**src/rtl/serial_sub_cmp_if.sv**
```systemverilog
// Handshake and operand/result bundle for serial_sub_cmp.
// With SUBCMP_ADD_MODE_EN defined the bundle also carries op_add.
interface serial_sub_cmp_if #(
    parameter int WIDTH = 32
);
    logic             in_valid;
    logic             in_ready;
    logic [WIDTH-1:0] dataA;
    logic [WIDTH-1:0] dataB;
`ifdef SUBCMP_ADD_MODE_EN
    logic             op_add;
`endif
    logic             out_valid;
    logic             out_ready;
    logic [WIDTH-1:0] result;
    logic             overflow;
    logic             isNotEqual;
    logic             isLessThan;
    logic             isLessThanU;

`ifdef SUBCMP_ADD_MODE_EN
    modport master (
        output in_valid, dataA, dataB, op_add, out_ready,
        input  in_ready, out_valid, result, overflow, isNotEqual, isLessThan, isLessThanU
    );
    modport slave (
        input  in_valid, dataA, dataB, op_add, out_ready,
        output in_ready, out_valid, result, overflow, isNotEqual, isLessThan, isLessThanU
    );
`else
    modport master (
        output in_valid, dataA, dataB, out_ready,
        input  in_ready, out_valid, result, overflow, isNotEqual, isLessThan, isLessThanU
    );
    modport slave (
        input  in_valid, dataA, dataB, out_ready,
        output in_ready, out_valid, result, overflow, isNotEqual, isLessThan, isLessThanU
    );
`endif
endinterface

```
**src/rtl/serial_sub_cmp.sv**
```systemverilog
// Multi-cycle subtract/compare unit: processes CHUNK bits of A-B per clock and
// reports result, signed overflow, not-equal, signed and unsigned less-than.
// Optional feature macro: SUBCMP_ADD_MODE_EN (adds op_add, selecting A+B).
module serial_sub_cmp #(
    parameter int WIDTH = 32,
    parameter int CHUNK = 8
) (
    input logic            clock,
    input logic            reset,
    serial_sub_cmp_if.slave bus
);
    localparam int N     = WIDTH / CHUNK;
    localparam int CNT_W = (N > 1) ? $clog2(N) : 1;
    localparam logic [WIDTH-1:0] CHUNK_MASK = WIDTH'({CHUNK{1'b1}});

    if (WIDTH < 2 || CHUNK < 1 || CHUNK > WIDTH || (WIDTH % CHUNK) != 0) begin : g_bad_params
        $error("serial_sub_cmp: illegal WIDTH/CHUNK combination");
    end

    typedef enum logic [1:0] {IDLE, BUSY, DONE} state_t;

    state_t           state;
    state_t           state_next;
    logic [CNT_W-1:0] cnt;
    logic [WIDTH-1:0] a_q;
    logic [WIDTH-1:0] bop_q;
    logic [WIDTH-1:0] result_q;
    logic             carry;
    logic             is_add;
    logic             overflow_q;
    logic             neq_q;
    logic             lt_q;
    logic             ltu_q;

    logic             in_ready;
    logic             accept;
    logic             last;
    logic             add_sel;
    logic [31:0]      shift;
    logic [CHUNK-1:0] a_chunk;
    logic [CHUNK-1:0] b_chunk;
    logic [CHUNK:0]   chunk_sum;
    logic [WIDTH-1:0] result_next;
    logic             ovf_next;

`ifdef SUBCMP_ADD_MODE_EN
    assign add_sel = bus.op_add;
`else
    assign add_sel = 1'b0;
`endif

    assign last   = (cnt == CNT_W'(N - 1));
    assign accept = bus.in_valid & in_ready;

    // State register.
    always_ff @(posedge clock) begin
        // NOTE: sequential state uses non-blocking assignments so every flop
        // samples pre-edge values regardless of process evaluation order.
        if (reset) state <= IDLE;
        else       state <= state_next;
    end

    // Next-state decode and handshake outputs.
    always_comb begin
        // NOTE: every signal gets a default first so no path leaves it
        // unassigned, which would otherwise infer a latch.
        state_next    = state;
        in_ready      = (state == IDLE) || ((state == DONE) && bus.out_ready);
        bus.in_ready  = in_ready;
        bus.out_valid = (state == DONE);
        case (state)
            IDLE: if (bus.in_valid) state_next = BUSY;
            BUSY: if (last) state_next = DONE;
            DONE: begin
                if (bus.in_valid && bus.out_ready) state_next = BUSY;
                else if (bus.out_ready)            state_next = IDLE;
            end
            default: state_next = IDLE;
        endcase
    end

    // Current chunk adder; the result chunk is merged into the full word so
    // isNotEqual sees the final chunk on the same edge it is written.
    always_comb begin
        shift       = 32'(cnt) * CHUNK;
        a_chunk     = CHUNK'(a_q >> shift);
        b_chunk     = CHUNK'(bop_q >> shift);
        chunk_sum   = {1'b0, a_chunk} + {1'b0, b_chunk} + {{CHUNK{1'b0}}, carry};
        result_next = (result_q & ~(CHUNK_MASK << shift))
                    | (WIDTH'(chunk_sum[CHUNK-1:0]) << shift);
        // Carry into the MSB is recovered from the MSB sum bit and its operands.
        ovf_next    = (a_q[WIDTH-1] ^ bop_q[WIDTH-1] ^ chunk_sum[CHUNK-1]) ^ chunk_sum[CHUNK];
    end

    // Operand capture, chunk accumulation and final flag evaluation.
    always_ff @(posedge clock) begin
        if (reset) begin
            a_q        <= '0;
            bop_q      <= '0;
            result_q   <= '0;
            carry      <= 1'b0;
            is_add     <= 1'b0;
            cnt        <= '0;
            overflow_q <= 1'b0;
            neq_q      <= 1'b0;
            lt_q       <= 1'b0;
            ltu_q      <= 1'b0;
        end else if (accept) begin
            a_q    <= bus.dataA;
            bop_q  <= add_sel ? bus.dataB : ~bus.dataB;
            carry  <= ~add_sel;
            is_add <= add_sel;
            cnt    <= '0;
        end else if (state == BUSY) begin
            result_q <= result_next;
            carry    <= chunk_sum[CHUNK];
            cnt      <= cnt + CNT_W'(1);
            if (last) begin
                overflow_q <= ovf_next;
                neq_q      <= |result_next;
                lt_q       <= ~is_add & (ovf_next ^ chunk_sum[CHUNK-1]);
                ltu_q      <= ~is_add & ~chunk_sum[CHUNK];
            end
        end
    end

    assign bus.result      = result_q;
    assign bus.overflow    = overflow_q;
    assign bus.isNotEqual  = neq_q;
    assign bus.isLessThan  = lt_q;
    assign bus.isLessThanU = ltu_q;

endmodule
```
**src/flat_wrapper.sv**
```systemverilog
// flat-port wrapper written by rule: the top's interface ports become plain ports
module serial_sub_cmp_flat 
#(
    parameter int WIDTH = 32,
    parameter int CHUNK = 8
)
  (clock, reset, bus_in_valid, bus_dataA, bus_dataB, bus_out_ready, bus_in_ready, bus_out_valid, bus_result, bus_overflow, bus_isNotEqual, bus_isLessThan, bus_isLessThanU);
  serial_sub_cmp_if #(.WIDTH(WIDTH)) bus_i ();
  input logic clock;
  input logic reset;
  input wire logic [$bits(bus_i.in_valid)-1:0] bus_in_valid;
  input wire logic [$bits(bus_i.dataA)-1:0] bus_dataA;
  input wire logic [$bits(bus_i.dataB)-1:0] bus_dataB;
  input wire logic [$bits(bus_i.out_ready)-1:0] bus_out_ready;
  output wire logic [$bits(bus_i.in_ready)-1:0] bus_in_ready;
  output wire logic [$bits(bus_i.out_valid)-1:0] bus_out_valid;
  output wire logic [$bits(bus_i.result)-1:0] bus_result;
  output wire logic [$bits(bus_i.overflow)-1:0] bus_overflow;
  output wire logic [$bits(bus_i.isNotEqual)-1:0] bus_isNotEqual;
  output wire logic [$bits(bus_i.isLessThan)-1:0] bus_isLessThan;
  output wire logic [$bits(bus_i.isLessThanU)-1:0] bus_isLessThanU;
  assign bus_i.in_valid = bus_in_valid;
  assign bus_i.dataA = bus_dataA;
  assign bus_i.dataB = bus_dataB;
  assign bus_i.out_ready = bus_out_ready;
  assign bus_in_ready = bus_i.in_ready;
  assign bus_out_valid = bus_i.out_valid;
  assign bus_result = bus_i.result;
  assign bus_overflow = bus_i.overflow;
  assign bus_isNotEqual = bus_i.isNotEqual;
  assign bus_isLessThan = bus_i.isLessThan;
  assign bus_isLessThanU = bus_i.isLessThanU;
  serial_sub_cmp #(.WIDTH(WIDTH), .CHUNK(CHUNK)) u_core (.clock(clock), .reset(reset), .bus(bus_i));
endmodule
```
**config.mk**
```make
export PLATFORM = ihp-sg13g2
export DESIGN_NAME = serial_sub_cmp_flat
export DESIGN_NICKNAME = d
export VERILOG_FILES = /design/src/rtl/serial_sub_cmp_if.sv /design/src/rtl/serial_sub_cmp.sv /design/src/flat_wrapper.sv
export SDC_FILE = /design/constraint.sdc
export NUM_CORES = 1
export LEC_CHECK = 0
export BUFFER_PORTS_ARGS = -buffer_cell sg13g2_buf_2
export CORE_AREA = 25 25 189 151
export CTS_BUF_LIST = sg13g2_buf_16
export DETAILED_ROUTE_END_ITERATION = 10
export DIE_AREA = 0 0 214 176
export PLACE_DENSITY = 0.83
export SLEW_MARGIN = 25
export SYNTH_ARGS = -nofsm -noshare
export SYNTH_HDL_FRONTEND = slang
export SYNTH_SLANG_ARGS = --single-unit
```
**constraint.sdc**
```tcl
create_clock -name clock -period 2.9 [get_ports clock]
set_input_delay 0.435 -clock clock [delete_from_list [all_inputs] [get_ports clock]]
set_output_delay 0.435 -clock clock [all_outputs]
set_load 0.02 [all_outputs]
```
Word-level counts from Yosys, hierarchy flattened
Cells that the tools add are included.
Storage, ports and cells
  flip-flop bits (word level): 105
  input bits: 68
  output and inout port bits: 38
Cells by class
  add/sub/neg operators: 3
  eq/ne operators: 6
  shift-type cells: 4
  multiplexer cells: 7
  bitwise logic cells: 11
  reductions and logical operators: 10
Operators by type and width (count)
  $not 32->32: 2
  $shr 32x5->8: 2
  $and 32x32->32: 1
  $or 32x32->32: 1
  $reduce_or 32->1: 1
  $shl 8x5->32: 1
  $shl 8x5->32 const A: 1
  $add 8x8->9: 1
  $add 9x1->9: 1
  $mux 2: 4
  $pmux 2 s3: 1
  $reduce_and 3->1: 2
  $eq 2x2->1 const B: 2
  $xor 1x1->1: 4
  $ne 3x2->1 const B: 1
  $add 2x1->2 const B: 1
  $eq 2x1->1 const B: 1
  $logic_and 1x1->1: 2
  $logic_not 2->1: 1
  $mux 1: 2
  $ne 2x1->1 const B: 1
  $ne 2x2->1 const B: 1
  $not 1->1: 2
  $reduce_and 2->1: 1
  other kinds (4): 4

Depth between registers and ports, before layout
  depth after elaboration: 6
  gate-level depth with buffers: 12

Worst setup path after synthesis
No wires, ideal clock.
  path type: reg-to-reg
  start: register u_core.cnt[1]
  end: register u_core.overflow_q (netlist: u_core.bus.overflow)
  setup time: 0.128 ns
  arrival: 1.709 ns
  required time: 2.772 ns
  slack: 1.062 ns
  stages on the path, launching flop included: 11
  path buffers: 1
  period minus slack after synthesis: 1.838 ns
  cells stage by stage: dfrbpq_1 > buf_1 > mux4_1 > nor2_1 > inv_1 > a221oi_1 > o21ai_1 > and4_1 > nor4_1 > xnor2_1 > a21oi_1
Between the ends
  longest elaborated chain between the ends: 5
RTL lines
  from (decl): RTL line serial_sub_cmp.sv:24  | logic [CNT_W-1:0] cnt;
  from (signal assigned): RTL line serial_sub_cmp.sv:117  | cnt <= cnt + CNT_W'(1);
  $shr 32x5->8 (on tied branches): RTL line serial_sub_cmp.sv:86, serial_sub_cmp.sv:87
  $add 8x8->9: RTL line serial_sub_cmp.sv:88  | chunk_sum = {1'b0, a_chunk} + {1'b0, b_chunk} + {{CHUNK{1'b0}}, carry};
  $add 9x1->9: RTL line serial_sub_cmp.sv:88
  $xor 1x1->1 (2 in a row): RTL line serial_sub_cmp.sv:92  | ovf_next = (a_q[WIDTH-1] ^ bop_q[WIDTH-1] ^ chunk_sum[CHUNK-1]) ^ chunk_sum[CHUNK];
  to (signal assigned): RTL line serial_sub_cmp.sv:119  | overflow_q <= ovf_next;
  to (decl): RTL line serial_sub_cmp.sv:30  | logic overflow_q;
Several ways; a longest one is shown, not always the timed one.
A chain may end at the register's enable or synchronous reset.

Worst setup path in the final report
  start: register u_core.cnt[0]
  end: register u_core.overflow_q (netlist: u_core.bus.overflow)
Same word-level chain as after synthesis.

==> metrics.md <==
| Metric | Value |
|---|---|
| Vias in the first global route | 5,157 |
| Largest family of logic cells by synthesized area | simple AND/OR/NAND/NOR gates |
| Gr ovfl total | 0 |
| Initial DRC Count | 200 |
| Worst Hold Class | reg2reg |
| CP endpoint kind | flip-flop |
| CTS H-tree lvls | 4 |
| Post-CTS setup buffer count | 0 |
| TNS Setup | 0 ns |
| Most common cell in the netlist | nand2_1 |
| Initial cell density of the core | 51.2% |
| CP Class | reg2reg |
| PostCTS Resize Cnt | 0 |
| CP startpoint | u_core.cnt[0]$_SDFFE_PP0P_ |
| Number of port buffers | 105 |
| CTS Sinks | 105 |
| TritonRoute pass-1 iters | 5 |
| CTS Hold Buffers Added | 0 |
| Synth top area share | 50.9% |
| Peak supply drop | 6090 uV |
| #FFs+latches synth | 105 |
| Seq/Total Area, Yosys | 50.9% |
| Clock tree buffer depth | 2 |
| GPL Wtd Cong | 0.520 |
| Fin crit period | 2.44 ns |
| Ant. Diodes | 0 |
| Post-synth top cells | nand2_1, a21oi_1, dfrbpq_1 |
| Complex-gate fraction of the synthesized area | 13.5% |
| Largest net degree at the start of global routing | 17 |
| Final setup viols | 0 |
| Layout area overhead | 25.1% |
| Final Cycle Share | 84.1% |
| Required time of the worst setup path | 2.99 ns |
| Tapcells | 0 |
| Main area contributors after synthesis | dfrbpq_1, a21oi_1, nand2_1 |
| Chip height | 176 um |
| Metal4 wire length | 415 um |
| Syn Area/Cell | 16.0 um^2 |
| Worst-case reg-to-reg path depth | 10 |
| Skew final | 0.00662 ns |
| CTS buffer count | 17 |
| CTS tree | done |
| Violations in the final reports | fanout limit |
| Synth Warn # | 1 |
| Final design utilization | 64.1% |
| Worst Max-Slew Pin Slew | 0.433 ns |
| Post-Syn Instances | 632 |
| GR Util All Layers | 7.71% |
| DP Wirelength | 17,300 um |
| P_leak | 0.510 uW |
| Metal3 wire len | 9860 um |
| Die W | 214 um |
| Relative slew slack | 82.7% |
| Max Cap Violations | 0 |
| Max Transition Viols Final | 0 |
| Status | finished, violations left |
| Root buffer cell | buf_16 |
| Area leader, netlist | dfrbpq_1 |
| Ys flop type | dfrbpq_1 |
| Mapped Area | 10,100 um^2 |
| CP max FO | 7 |
| Vias post-DR | 4,899 |
| NumNets Final | 934 |
| Clock transition at the registers of the reported paths | 0.03 ns |
| Simple-gate share of the synthesized area | 22.8% |
| Row count | 32 |
| Worst setup SP type | flip-flop |
| Area of the core | 19,700 um^2 |
| Final wirelength | 21,500 um |
| Hold Vio Cnt, Final | 0 |
| Critical path data arrival time | 2.53 ns |
| Share of layout cells above drive strength 1 | 14.6% |
| Clock latency on the worst-skew pair | 0.22 ns |
| Worst hold start | u_core.a_q[21]$_SDFFE_PP0P_ |
| RSZ-0062 raised after global routing | no |
| Max Freq | 0.410 GHz |
| Power density over the cells | 292 nW/um^2 |
| First-pass GRT wire length | 33,600 um |
| Die Footprint | 37,700 um^2 |
| WL Metal2 | 11,200 um |
| Post-DRT Antenna Nets | 0 |
| Drt via density | 5.62 |
| Initial antenna violation count | 0 |
| Yosys cell types | 32 |
| Wire per inst | 24.7 um |
| XOR/XNOR share of the synthesized area | 2.58% |
| Worst Hold Path Cells | 2 |
| DRC Markers | 0 |
| Crit Reg-Reg Startpoint | u_core.cnt[0]$_SDFFE_PP0P_ |
| I/O pins | 106 |
| Max-fanout violation count | 1 |
| Post-synthesis mux area share | 6.21% |
[report_power, final]
part	internal (uW)	total, uW	switching (uW)
sequential	2040	2070	29.3
combinational	141	349	208
clock	853	1270	417
total	3040	3690	654
[registers in the layout, summed over array words and instances (netlist names)]
signal                  cells
u_core.a_q                 32
u_core.state                2
u_core.bus.isNotEqual       1
u_core.bus.isLessThan       1
u_core.bus.isLessThanU      1
u_core.cnt                  2
u_core.bus.result          32
u_core.carry                1
u_core.bus.overflow         1
u_core.bop_q               32
[cell families after synthesis]
logic type	Yosys count
mux	17
other cells	1
compound gates	144
xor+xnor	18
buf+inv	54
flops	105
simple gates	293
[layout make-up]
type | count | area (um^2)
timing repair buffer | 156 | 1330
clock inverter | 7 | 38.1
fill | 1006 | 7090
inverter | 9 | 49.0
clock buffer | 17 | 771
multi-input combinational | 472 | 4560
sequential | 105 | 5140
tie | 105 | 762
[critical path, cell delays in order, from the launching register on]
cell	delay [ns]
dfrbpq_1	0.33
buf_2	0.24
mux4_1	0.22
o21ai_1	0.22
nand2_2	0.11
a221oi_1	0.28
o21ai_1	0.24
a21oi_2	0.14
xnor2_1	0.29
xnor2_1	0.16
a21oi_1	0.08
[cell usage in the layout, fill, tap and decap left out, types with 2 or more instances in the layout]
cell type,count
nor2_1,95
xnor2_1,15
a22oi_1,6
nand2_1,132
buf_1,48
nand2b_1,9
a21o_1,3
a21oi_1,109
buf_16,17
nor2b_1,4
mux4_1,16
and2_1,8
nor4_1,8
or4_1,3
o21ai_1,19
buf_2,108
dfrbpq_1,105
a221oi_1,6
or2_1,6
xor2_1,3
nor3_1,14
nand3_1,6
inv_1,16
tiehi,105
or3_1,3
nand4_1,2
[final timing paths]
path,end,slack [ns]
max reg2reg,u_core.bus.overflow$_SDFFE_PP0P_,0.46
max,u_core.bus.overflow$_SDFFE_PP0P_,0.46
min,u_core.a_q[21]$_SDFFE_PP0P_,0.30
min reg2reg,u_core.a_q[21]$_SDFFE_PP0P_,0.30
[layer usage]
layer | up-vias | global-route usage [%] | part of all wire [%]
Metal5 | - | 0 | 0.26
Metal2 | 2203 | 18.6 | 52
Metal1 | 2610 | - | -
Metal3 | 81 | 12.8 | 46
Metal4 | 5 | 0 | 1.9
[through the flow]
stage          hold WS [ns]  cell area, um^2  std cells  setup WS, ns  power (uW)
2_1_floorplan         0.277            10900        736          1.06        2320
3_3_place_gp          0.289            11800        847         0.600        2420
3_5_place_dp          0.293            11800        847         0.523        2430
4_1_cts               0.300            12700        871         0.490        3700
5_1_grt               0.316            12700        871         0.250        3800
6_report              0.297            12700        871         0.461        3690
(Power assumes the default switching activity.)
